### src/rtl/bin_to_bcd_seq.sv
// Sequential double-dabble binary-to-BCD converter, one input bit per clock.
// Saturates to all nines with an overflow flag when the value exceeds the digit count.
module bin_to_bcd_seq #(
    parameter int WIDTH  = 12,
    parameter int DIGITS = 3
) (
    input  logic                  clock,
    input  logic                  reset,
    input  logic                  in_valid,
    output logic                  in_ready,
    input  logic [WIDTH-1:0]      bin,
    output logic                  out_valid,
    input  logic                  out_ready,
    output logic [4*DIGITS-1:0]   bcd,
    output logic [DIGITS-1:0]     digit_en,
    output logic                  overflow
);

    localparam int INT_DIGITS = (WIDTH + 2) / 3;
    localparam int MAX_DIGITS = (INT_DIGITS > DIGITS) ? INT_DIGITS : DIGITS;
    localparam int CW         = $clog2(WIDTH + 1);

    // Handshakes: a transfer happens on a rising edge where valid and ready are both 1.
    // in_ready and out_valid depend on state only; valid, once raised, holds until the transfer.
    typedef enum logic [1:0] {S_IDLE, S_CONV, S_DONE} state_t;

    state_t                    r_state;
    state_t                    w_next;
    logic [WIDTH-1:0]          r_shreg;
    logic [4*INT_DIGITS-1:0]   r_scratch;
    logic [CW-1:0]             r_cnt;
    logic [4*DIGITS-1:0]       r_bcd;
    logic [DIGITS-1:0]         r_den;
    logic                      r_ovf;

    logic                      w_last;
    logic [4*INT_DIGITS-1:0]   w_adj;
    logic [4*INT_DIGITS-1:0]   w_scratch_nx;
    logic [4*MAX_DIGITS-1:0]   w_ext;
    logic                      w_ovf;
    logic [4*DIGITS-1:0]       w_bcd;
    logic [DIGITS-1:0]         w_den;
    logic                      w_any;

    assign w_last = (r_cnt == CW'(1));

    always_ff @(posedge clock) begin
        if (reset) r_state <= S_IDLE;
        else       r_state <= w_next;
    end

    always_comb begin
        w_next = r_state;
        case (r_state)
            S_IDLE:  if (in_valid)  w_next = S_CONV;
            S_CONV:  if (w_last)    w_next = S_DONE;
            S_DONE:  if (out_ready) w_next = S_IDLE;
            default:                w_next = S_IDLE;
        endcase
    end

    // Add-3 correction precedes the shift so every digit stays within 0..9.
    always_comb begin
        w_adj = r_scratch;
        for (int i = 0; i < INT_DIGITS; i++) begin
            if (r_scratch[4*i +: 4] >= 4'd5)
                w_adj[4*i +: 4] = r_scratch[4*i +: 4] + 4'd3;
        end
    end

    assign w_scratch_nx = {w_adj[4*INT_DIGITS-2:0], r_shreg[WIDTH-1]};

    always_comb begin
        w_ext = '0;
        w_ext[4*INT_DIGITS-1:0] = w_scratch_nx;
        w_ovf = 1'b0;
        for (int k = DIGITS; k < MAX_DIGITS; k++) begin
            if (w_ext[4*k +: 4] != 4'd0) w_ovf = 1'b1;
        end
    end

    assign w_bcd = w_ovf ? {DIGITS{4'h9}} : w_ext[4*DIGITS-1:0];

    // A digit is lit when it or any more significant digit is nonzero; units always lit.
    always_comb begin
        w_any = 1'b0;
        w_den = '0;
        for (int k = DIGITS - 1; k >= 0; k--) begin
            w_any    = w_any | (w_bcd[4*k +: 4] != 4'd0);
            w_den[k] = w_any;
        end
        w_den[0] = 1'b1;
    end

    always_ff @(posedge clock) begin
        if (reset) begin
            r_shreg   <= '0;
            r_scratch <= '0;
            r_cnt     <= '0;
            r_bcd     <= '0;
            r_den     <= '0;
            r_ovf     <= 1'b0;
        end else begin
            case (r_state)
                S_IDLE: begin
                    if (in_valid) begin
                        r_shreg   <= bin;
                        r_scratch <= '0;
                        r_cnt     <= CW'(WIDTH);
                    end
                end
                S_CONV: begin
                    r_shreg   <= {r_shreg[WIDTH-2:0], 1'b0};
                    r_scratch <= w_scratch_nx;
                    r_cnt     <= r_cnt - 1'b1;
                    if (w_last) begin
                        r_bcd <= w_bcd;
                        r_den <= w_den;
                        r_ovf <= w_ovf;
                    end
                end
                default: ;
            endcase
        end
    end

    assign in_ready  = (r_state == S_IDLE);
    assign out_valid = (r_state == S_DONE);
    assign bcd       = r_bcd;
    assign digit_en  = r_den;
    assign overflow  = r_ovf;

endmodule

### config.mk
export PLATFORM = asap7
export DESIGN_NAME = bin_to_bcd_seq
export DESIGN_NICKNAME = d
export VERILOG_FILES = /design/src/rtl/bin_to_bcd_seq.sv
export SDC_FILE = /design/constraint.sdc
export NUM_CORES = 1
export LEC_CHECK = 0
export ABC_AREA = 1
export BUFFER_PORTS_ARGS = -buffer_cell BUFx4_ASAP7_75t_R
export CAP_MARGIN = 20
export CORE_MARGIN = 1.5
export CORE_UTILIZATION = 45
export CORNER = BC
export CTS_CLUSTER_SIZE = 28
export DETAILED_ROUTE_END_ITERATION = 8
export GPL_ROUTABILITY_DRIVEN = 0
export PLACE_DENSITY = 0.75
export SETUP_SLACK_MARGIN = 40.0
export SKIP_LAST_GASP = 1
export SLEW_MARGIN = 10
export SYNTH_ARGS = -nofsm -noshare
export SYNTH_HDL_FRONTEND = slang
export SYNTH_SLANG_ARGS = --single-unit
### constraint.sdc
# times in ps, capacitances in fF
create_clock -name clock -period 220 [get_ports clock]
set_clock_uncertainty 10 [all_clocks]
set_input_delay 22 -clock clock [delete_from_list [all_inputs] [get_ports clock]]
set_output_delay 22 -clock clock [all_outputs]
set_load 5 [all_outputs]
* Word level (Yosys, flattened, before mapping)
Index checks and enable logic that the tools add are counted.
** Cells by class
- Add/sub/neg operators :: 5
- Order comparisons :: 4
- Eq/ne operators :: 6
- Mux-type cells :: 16
- Bitwise logic cells :: 1
- Reduce and logical (&&, ||, !) cells :: 8
** Operators with widths (number)
- 16-bit one-hot mux with 2 select lines :: 1
- 12-bit 2-to-1 mux :: 2
- 12-bit one-hot mux with 2 select lines :: 1
- 4-bit by 3-bit greater-or-equal comparator with 1-bit output, second input constant :: 4
- 16-bit 2-to-1 mux :: 1
- 4-bit 2-to-1 mux :: 4
- 4-bit by 2-bit adder with 4-bit output, second input constant :: 3
- 4-bit nonzero test :: 3
- 4-bit one-hot mux with 2 select lines :: 1
- 2-bit 2-to-1 mux :: 3
- 2-bit one-hot mux with 3 select lines :: 1
- 4-bit by 1-bit equality test with 1-bit output, second input constant :: 1
- 2-bit != test, second input constant :: 2
- 2-bit AND reduction :: 2
- 4-bit by 1-bit subtractor with 4-bit output, second input constant :: 1
- 3-bit by 2-bit adder with 3-bit output, second input constant :: 1
- 3-bit 2-to-1 mux :: 1
- 3-bit AND reduction :: 1
- 2-bit by 1-bit equality test with 1-bit output, second input constant :: 1
- 2-bit equality test, second input constant :: 1
- 2-bit logical NOT :: 1
- 2-bit by 1-bit != test with 1-bit output, second input constant :: 1
- 2-bit nonzero test :: 1
- 1-bit 2-to-1 mux :: 1
- 1-bit bitwise OR :: 1
** Storage, ports and cells
- Flip-flop bits (word level) :: 50
- Word-level logic and storage cells :: 47

* Depth between registers and ports, before layout
Gate-level depths: netlist (run 1).
- Depth in word-level cells :: 7
- Depth in mapped cells :: 9
- Gate-level depth less buffers :: 8

* Worst setup path before layout (run 1)
No wires, ideal clock.
- Path type :: reg2reg
- Start :: register r_scratch[8]
- End :: register r_bcd[2] (netlist: bcd[2])
- Library setup time :: 11.2 ps
- Data arrival time :: 166.8 ps
- Path slack :: 32.0 ps
- Cell stages (with the launch flop) :: 9
- Buffers on the path :: 0
- Path through :: DFFHQNx1 -> NAND2x2 -> AOI21x1 -> OAI21x1 -> NOR2x2 -> NAND2x2 -> NAND2x2 -> NAND2x2 -> NOR2x1
** Between the ends
- Word-level cells in the longest chain between the ends :: 5
- Elaborated cells between the ends (all ways) :: 6
- Those cells by class :: add/sub: 1; order compare: 1; mux: 3; reduce/logical: 1
** RTL lines
- start, declared :: line 30 : logic [4*INT_DIGITS-1:0] r_scratch;
- start signal, assigned :: line 114 : r_scratch <= w_scratch_nx;
- 4-bit by 2-bit adder with 4-bit output or 4-bit by 3-bit greater-or-equal comparator with 1-bit output (tied branches) :: line 67, 66
- 4-bit 2-to-1 mux * :: line 66 : if (r_scratch[4*i +: 4] >= 4'd5)
- 4-bit nonzero test * :: line 78 : if (w_ext[4*k +: 4] != 4'd0) w_ovf = 1'b1;
- 1-bit 2-to-1 mux * :: line 78
- 12-bit 2-to-1 mux * :: line 82 : assign w_bcd = w_ovf ? {DIGITS{4'h9}} : w_ext[4*DIGITS-1:0];
- end signal, assigned :: line 117 : r_bcd <= w_bcd;
- end, declared :: line 32 : logic [4*DIGITS-1:0] r_bcd;
Mark *: on every way between the ends. The rest lies on a longest branch, timed or not.
A chain may end at the register's enable or synchronous reset.

* Worst setup path after layout (run 1)
- Start :: register r_scratch[12]
- End :: register r_bcd[10] (netlist: bcd[10])
** Between the ends
- Word-level cells in the longest chain between the ends :: 5
- Elaborated cells between the ends (all ways) :: 6
- Those cells by class :: add/sub: 1; order compare: 1; mux: 3; reduce/logical: 1
** RTL lines (line)
- 4-bit by 3-bit greater-or-equal comparator with 1-bit output or 3-bit by 2-bit adder with 3-bit output (tied branches) :: 66, 67
- 3-bit 2-to-1 mux * :: 66
- 4-bit nonzero test * :: 78
- 1-bit 2-to-1 mux * :: 78
- 12-bit 2-to-1 mux * :: 82
Marks and branches as above.

==> results of run 1 <==
[sequential cells by signal, summed over array words and instances (netlist names)]
name and cells:
r_scratch 16, bcd 12, r_shreg 12, r_cnt 4, digit_en 3, r_state 2
overflow 1
[kinds of logic (layout without fill, tap and decap cells)]
family	count (synthesis)	count (layout)
AO/OA/AOI/OAI	92	92
AND/OR/NAND/NOR	91	91
buffers and inverters	73	142
flip-flops	50	50
XOR/XNOR	7	7
[tightest hold or removal path, stage by stage]
cell	delay, ps
BUFx4	15
AO32x1	16
OA21x2	16
[through the flow]
step / utilization (%) / area, sq um / power, mW / hold WS (ps) / std cells
after CTS: 57.27 / 46.57 / 0.6678 / 0.4451 / 441
final: 58.28 / 47.39 / 0.6702 / 2.329 / 448
after detailed placement: 52.68 / 42.84 / 0.4778 / 30.20 / 404
after global placement: 52.68 / 42.84 / 0.4775 / 30.13 / 404
after floorplan: - / 38.05 / 0.4569 / 26.90 / 313
after global routing: 58.28 / 47.39 / 0.6864 / 0.9108 / 448
[report_power, final]
part | total (mW) | switching (mW) | leakage, nW | internal [mW]
registers | 0.364 | 0.00722 | 8.37 | 0.357
logic | 0.117 | 0.0576 | 25.4 | 0.0598
clock network | 0.189 | 0.110 | 0.576 | 0.0786
total | 0.670 | 0.175 | 34.3 | 0.495
[cell type report]
class                   instances  share of cell area [%]
multi-input cells             190                   41.91
flip-flops and latches         50                   30.89
clock buffers                   8                   1.662
well taps                      66                   4.062
repair buffers                 76                   15.82
inverters                      58                   5.662
[metal layers]
| metal | track usage (%) | vias to the layer above | part of all wire, % |
|---|---|---|---|
| M1 | - | 1142 | - |
| M2 | 12.99 | 1431 | 39 |
| M3 | 12.12 | 129 | 49 |
| M4 | 2.234 | 16 | 9.3 |
| M5 | 1.260 | 0 | 1.8 |
| M6 | 0 | 0 | 0 |
| M7 | 0 | - | 0 |
[repair_timing]
action	in CTS	in global routing
hold buffers	3	2
gates cloned	0	0
setup buffers	26	5
setup endpoints to repair	22	24
pin swaps	11	11
hold endpoints to repair	7	2
gates resized for setup	9	7
[cell usage after synthesis]
cell type | instances | area (sq um)
AOI211x1 | 1 | 0.1750
BUFx2 | 11 | 0.8019
NAND2x2 | 6 | 0.8748
OAI21x1 | 6 | 0.6998
INVx2 | 2 | 0.1166
AOI21x1 | 16 | 1.866
NOR3x1 | 1 | 0.1604
AND2x2 | 35 | 3.062
BUFx3 | 2 | 0.1750
NAND2x1 | 16 | 1.400
OAI22x1 | 3 | 0.4374
BUFx4f | 1 | 0.1166
NOR2x1 | 20 | 1.750
AO21x1 | 26 | 2.274
INVx1 | 55 | 2.406
NOR2x2 | 1 | 0.1458
NAND3x1 | 2 | 0.3208
OA211x2 | 1 | 0.1166
AO32x1 | 16 | 1.866
XOR2x2 | 7 | 1.123
OA21x2 | 23 | 2.347
BUFx6f | 1 | 0.1458
INVx4 | 1 | 0.08748
DFFHQNx1 | 50 | 14.58
AND3x1 | 10 | 0.8748
[final timing paths]
| path | cells after the start | slack, ps | start | endpoint |
|---|---|---|---|---|
| worst max-delay path | 7 | 35 | r_scratch[12] | bcd[10] |
| worst min-delay path | 3 | 2 | bin[2] | r_shreg[2] |
| worst max register to register | 7 | 35 | r_scratch[12] | bcd[10] |
| worst min register to register | 2 | 36 | bcd[4] | bcd[4] |
==> flow_metrics.tcl, run 1 <==
set metrics [dict create \
    track_usage_pct 5.907 \
    period_share_pct 84.26 \
    die_h_um 12.18 \
    slew_headroom_pct 81.07 \
    drc 0 \
    worstMarginPinSlew_ps 60.56 \
    clk_latency_ps 42 \
    seqCellArea_sq_um 14.64 \
    ys_types 25 \
    grt_pass1_wl_um 1187 \
    path_max_fanout 5 \
    cp.arrival_ps 207 \
    route.m3.wl_um 351 \
    core.rowCount 33 \
    syn-num-nets 329 \
    final_common_cell "INVx1" \
    synth_cells 313 \
    dieArea_sq_um 148.4 \
    vias 2718 \
    powerDensity_mw_per_mm2 14140 \
    drv_cap 0 \
    cp_slowest_cell "DFFHQNx1" \
    m2Wirelength_um 279 \
    multi_input_area_sq_um 19.86 \
    slowest_delay_ps 52 \
    fmax_mhz 5395 \
    path_cells "NAND2x2 > AOI21x1 > XOR2x2 > NAND2x2 > NAND2x2 > NAND2x2 > AOI21x1" \
    ys_warn_count 1 \
    setup_viol 0 \
    path_buf_inv 0 \
    die_w_um 12.18 \
    cpLargestDelayFamily "simple AND/OR/NAND/NOR gates" \
    drt_first_pass_iters 4 \
    yosysSeqAreaShare_pct 38.45 \
    min_period_ps 185.4 \
    cts_buffers 5 \
    syn_area_sq_um 37.92 \
    first_iter_violations 61 \
    slew_viol_final 0 \
    final_cell_mix "INVx1 (52), DFFHQNx1 (46), AND2x2 (34), BUFx4 (31), BUFx3 (31)" \
    htreeDepth 2 \
    vdd_ir_drop_max_mv 4.008 \
    cts_tree "built" \
    grt_max_degree 32 \
    io_buffer_count 33 \
    critPathLaunchType "flop" \
    setup_tns_ps 0 \
    crit_top_cell "NAND2x2" \
    ant_nets 0 \
    fin_nets 397 \
    leakage_nw 34.34 \
    avgRoutedWirePerCell_um 1.585 \
    detailed_place_hpwl_um 488.3 \
    vias_per_cell 6.067 \
    report.final.hold_viol_count 0 \
    cp-end-kind "flop" \
    synth_comb_area_leader "compound AO/OA/AOI/OAI gates" \
    start_util_pct 46.64 \
    dpl_worst_slack_ps 19.10 \
    min_path_type "input port to flop" \
    status "finished clean" \
    grt_overflow 0 \
    synth_simple_gate_area_share_pct 22.65 \
    clk_path_buf_depth 2 \
    finalWirelength_um 710 \
    synth-seq-cells 50 \
    coreArea_sq_um 81.31 \
    avgSynthCellArea_sq_um 0.1212 \
    synthAdderAreaFrac_pct 0 \
    area_growth_pct 24.95 \
    crit_type "flop to flop" \
    rsz0062_at_grt "yes" \
    n_fill_cell 425 \
    dr_wl_m4_um 66 \
    grt_pass1_vias 2650 \
    cts_root_buf "BUFx2" \
    numClockSinks 50 \
    num_io_pins 34 \
    n_antenna_cell 0 \
    synth_compound_area_share_pct 25.80 \
    drive_gt1_share_pct 44.50 \
    required_ps 241 \
    fin_ws_ps 34.63 \
    synthXorXnorAreaFrac_pct 2.960 \
    path_clk_slew_ps 34 \
]
Note: power is estimated with default switching activity, not from simulation.
==> inputs of run 2 (changes only) <==
--- a/config.mk
+++ b/config.mk
@@ -5,7 +5,7 @@
 export SDC_FILE = /design/constraint.sdc
 export NUM_CORES = 1
 export LEC_CHECK = 0
-export ABC_AREA = 1
+export ABC_AREA = 0
 export BUFFER_PORTS_ARGS = -buffer_cell BUFx4_ASAP7_75t_R
 export CAP_MARGIN = 20
 export CORE_MARGIN = 1.5
==> constraint.sdc (replaced) <==
# times in ps, capacitances in fF
create_clock -name clock -period 179 [get_ports clock]
set_clock_uncertainty 10 [all_clocks]
set_input_delay 17.9 -clock clock [delete_from_list [all_inputs] [get_ports clock]]
set_output_delay 17.9 -clock clock [all_outputs]
set_load 5 [all_outputs]
==> run 2 against run 1 <==
  * Final area rose by 5.4%
  * Setup slack worse by 31 ps
  * Highest routed layer unchanged
  * Via count is 5.2% higher
  * Combinational power rose by 79%
==> flow_metrics.tcl, run 2 <==
set metrics [dict create \
    crit_path_start "r_state[0]" \
    n_fill_cell 397 \
    synthArstFlopShare_pct 0 \
    path_cells "INVx4 > BUFx6f > AND2x4 > NAND2x2 > OA21x2 > OA211x2" \
    synth_cells 293 \
    clk_path_buf_depth 2 \
    min_period_ps 175.3 \
    place_inst 393 \
    syn-num-nets 309 \
    n_antenna_cell 0 \
    reg2reg_slack_ps 4 \
    ys_top_cells_by_area "DFFHQNx1 (39%), AO21x1 (5.6%), INVx1 (5.6%)" \
    report.final.hold_viol_count 0 \
    yosysSeqAreaShare_pct 38.83 \
    cpLargestDelayFamily "flip-flops" \
    synth_compound_area_share_pct 29.32 \
    slew_headroom_pct 82.68 \
    worstMarginPinSlew_ps 55.43 \
    clk_latency_ps 43 \
    synth_comb_area_leader "compound AO/OA/AOI/OAI gates" \
    leakage_nw 36.81 \
    synth-seq-cells 50 \
    vias 2859 \
    coreArea_sq_um 80.83 \
    avgRoutedWirePerCell_um 1.649 \
    powerDensity_mw_per_mm2 17380 \
    reg2reg_depth 6 \
    top_register "r_scratch" \
    path_clk_slew_ps 34 \
    num_io_pins 34 \
    cts_tree "built" \
    yosysTopAreaCell "DFFHQNx1" \
    ys_types 34 \
    p_total_mw 0.8684 \
    fin_nets 394 \
    synthTopCellsByCount "DFFHQNx1 (50), INVx1 (48), AO21x1 (24), AND2x2 (15)" \
    drc 0 \
    drv_cap 0 \
    synthFlopType "DFFHQNx1" \
    die_w_um 12.13 \
    htreeDepth 2 \
    cp.depth 6 \
    largest_reg_flops 16 \
    start_util_pct 46.45 \
    path_buf_inv 2 \
    grt_max_degree 24 \
    synthXorXnorAreaFrac_pct 2.641 \
    syn_area_sq_um 37.54 \
    fin_cells 445 \
    critPathLaunchType "flop" \
    core.rowCount 33 \
    synth_simple_gate_area_share_pct 18.76 \
    r2r-start "r_state[0]" \
    required_ps 203 \
    drive_gt1_share_pct 45.91 \
    setup_tns_ps 0 \
    ys_warn_count 1 \
    final_cell_mix "INVx1 (46), DFFHQNx1 (46), BUFx3 (39), BUFx6f (37), AO21x1 (23)" \
    vdd_ir_drop_max_mv 4.811 \
    grt_overflow 0 \
    cts_buffers 5 \
    cp.arrival_ps 199 \
    synth_top_cell_area_share_pct 38.83 \
    rsz0062_at_grt "yes" \
    finalWirelength_um 734 \
    path_max_fanout 8 \
    status "finished clean" \
    die_h_um 12.13 \
    crit_type "flop to flop" \
    numClockSinks 50 \
    vias_per_cell 6.425 \
    slew_viol_final 0 \
    grt_pass1_vias 2732 \
    area_growth_pct 33.09 \
    first_iter_violations 49 \
    synthAdderAreaFrac_pct 0 \
    setup_viol 0 \
    reg2reg_to "bcd[9]" \
    period_share_pct 97.95 \
    grt_pass1_wl_um 1218 \
    ant_nets 0 \
    slowest_delay_ps 53 \
    dieArea_sq_um 147.2 \
    track_usage_pct 6.029 \
    drt_first_pass_iters 3 \
    detailed_place_hpwl_um 499.7 \
    cts_root_buf "BUFx2" \
    io_buffer_count 33 \
    fmax_mhz 5704 \
    cp-end-kind "flop" \
    min_path_type "input port to flop" \
    cp_slowest_cell "DFFHQNx2" \
    holdWs_ps 5.433 \
    crit_end "bcd[9]" \
    yosysMostFrequentCell "DFFHQNx1" \
    avgSynthCellArea_sq_um 0.1281 \
]
[run 2: layer usage]
metal  part of all wire, %  GRT usage, %  wire [um]
M6                       0             0          0
M3                      51         12.57        371
M7                       0             0          0
M5                     2.2         1.267         16
M4                     9.9         2.299         73
M2                      37         13.06        273
[run 2: final cells by class]
cell class	count	area [sq um]	area share (%)
clock buffer	6	0.4811	0.9629
sequential	50	14.64	29.30
inverter	49	2.216	4.435
timing repair buffer	98	11.04	22.09
tap	66	1.925	3.852
multi-input combinational	174	19.52	39.07
clock inverter	2	0.1458	0.2918
[run 2: worst min path at each step]
| stage | startpoint | slack [ps] | cells after the start | endpoint |
|---|---|---|---|---|
| after floorplan | out_ready | 16 | 2 | r_state[1] |
| after global placement | overflow | 31 | 1 | overflow |
| after detailed placement | overflow | 31 | 1 | overflow |
| after CTS | reset | 0.5 | 3 | r_cnt[1] |
| after global routing | in_valid | 4 | 3 | r_shreg[0] |
| final | bin[0] | 5 | 4 | r_shreg[0] |
[run 2: what timing repair did]
action                                 in CTS  in global routing
resized for setup                          49                 18
gates cloned                                0                  1
pin swaps                                  14                  9
hold buffers                                5                  1
setup buffers                              29                  8
endpoints found under the hold margin       9                  1
setup endpoints to repair                  68                 68
[run 2: tightest hold or removal path, delay by kind of cell]
family                 cells  cell delay [ps]
AOI/OAI and AO/OA          1               15
buffers and inverters      2               27
and+or+nand+nor            1               13
[run 2: through the flow]
| step | util (%) | instance area [sq um] | worst slack, ps |
|---|---|---|---|
| 6_report | 61.81 | 49.97 | 3.678 |
| 5_1_grt | 61.81 | 49.97 | -0.003206 |
| 4_1_cts | 59.78 | 48.32 | 7.058 |
| 3_5_place_dp | 53.48 | 43.23 | 5.355 |
| 3_3_place_gp | 53.48 | 43.23 | 8.438 |
| 2_1_floorplan | - | 38.27 | 2.889 |
[run 2: logic make-up after synthesis]
| family | after synthesis |
|---|---|
| compound gates | 91 |
| xor+xnor | 6 |
| buf+inv | 69 |
| flops | 50 |
| simple gates | 77 |
[run 2: where the power goes]
group / switching, mW / internal (mW)
clock network: 0.141 / 0.0584
registers: 0.0128 / 0.447
logic: 0.0896 / 0.119
total: 0.243 / 0.625
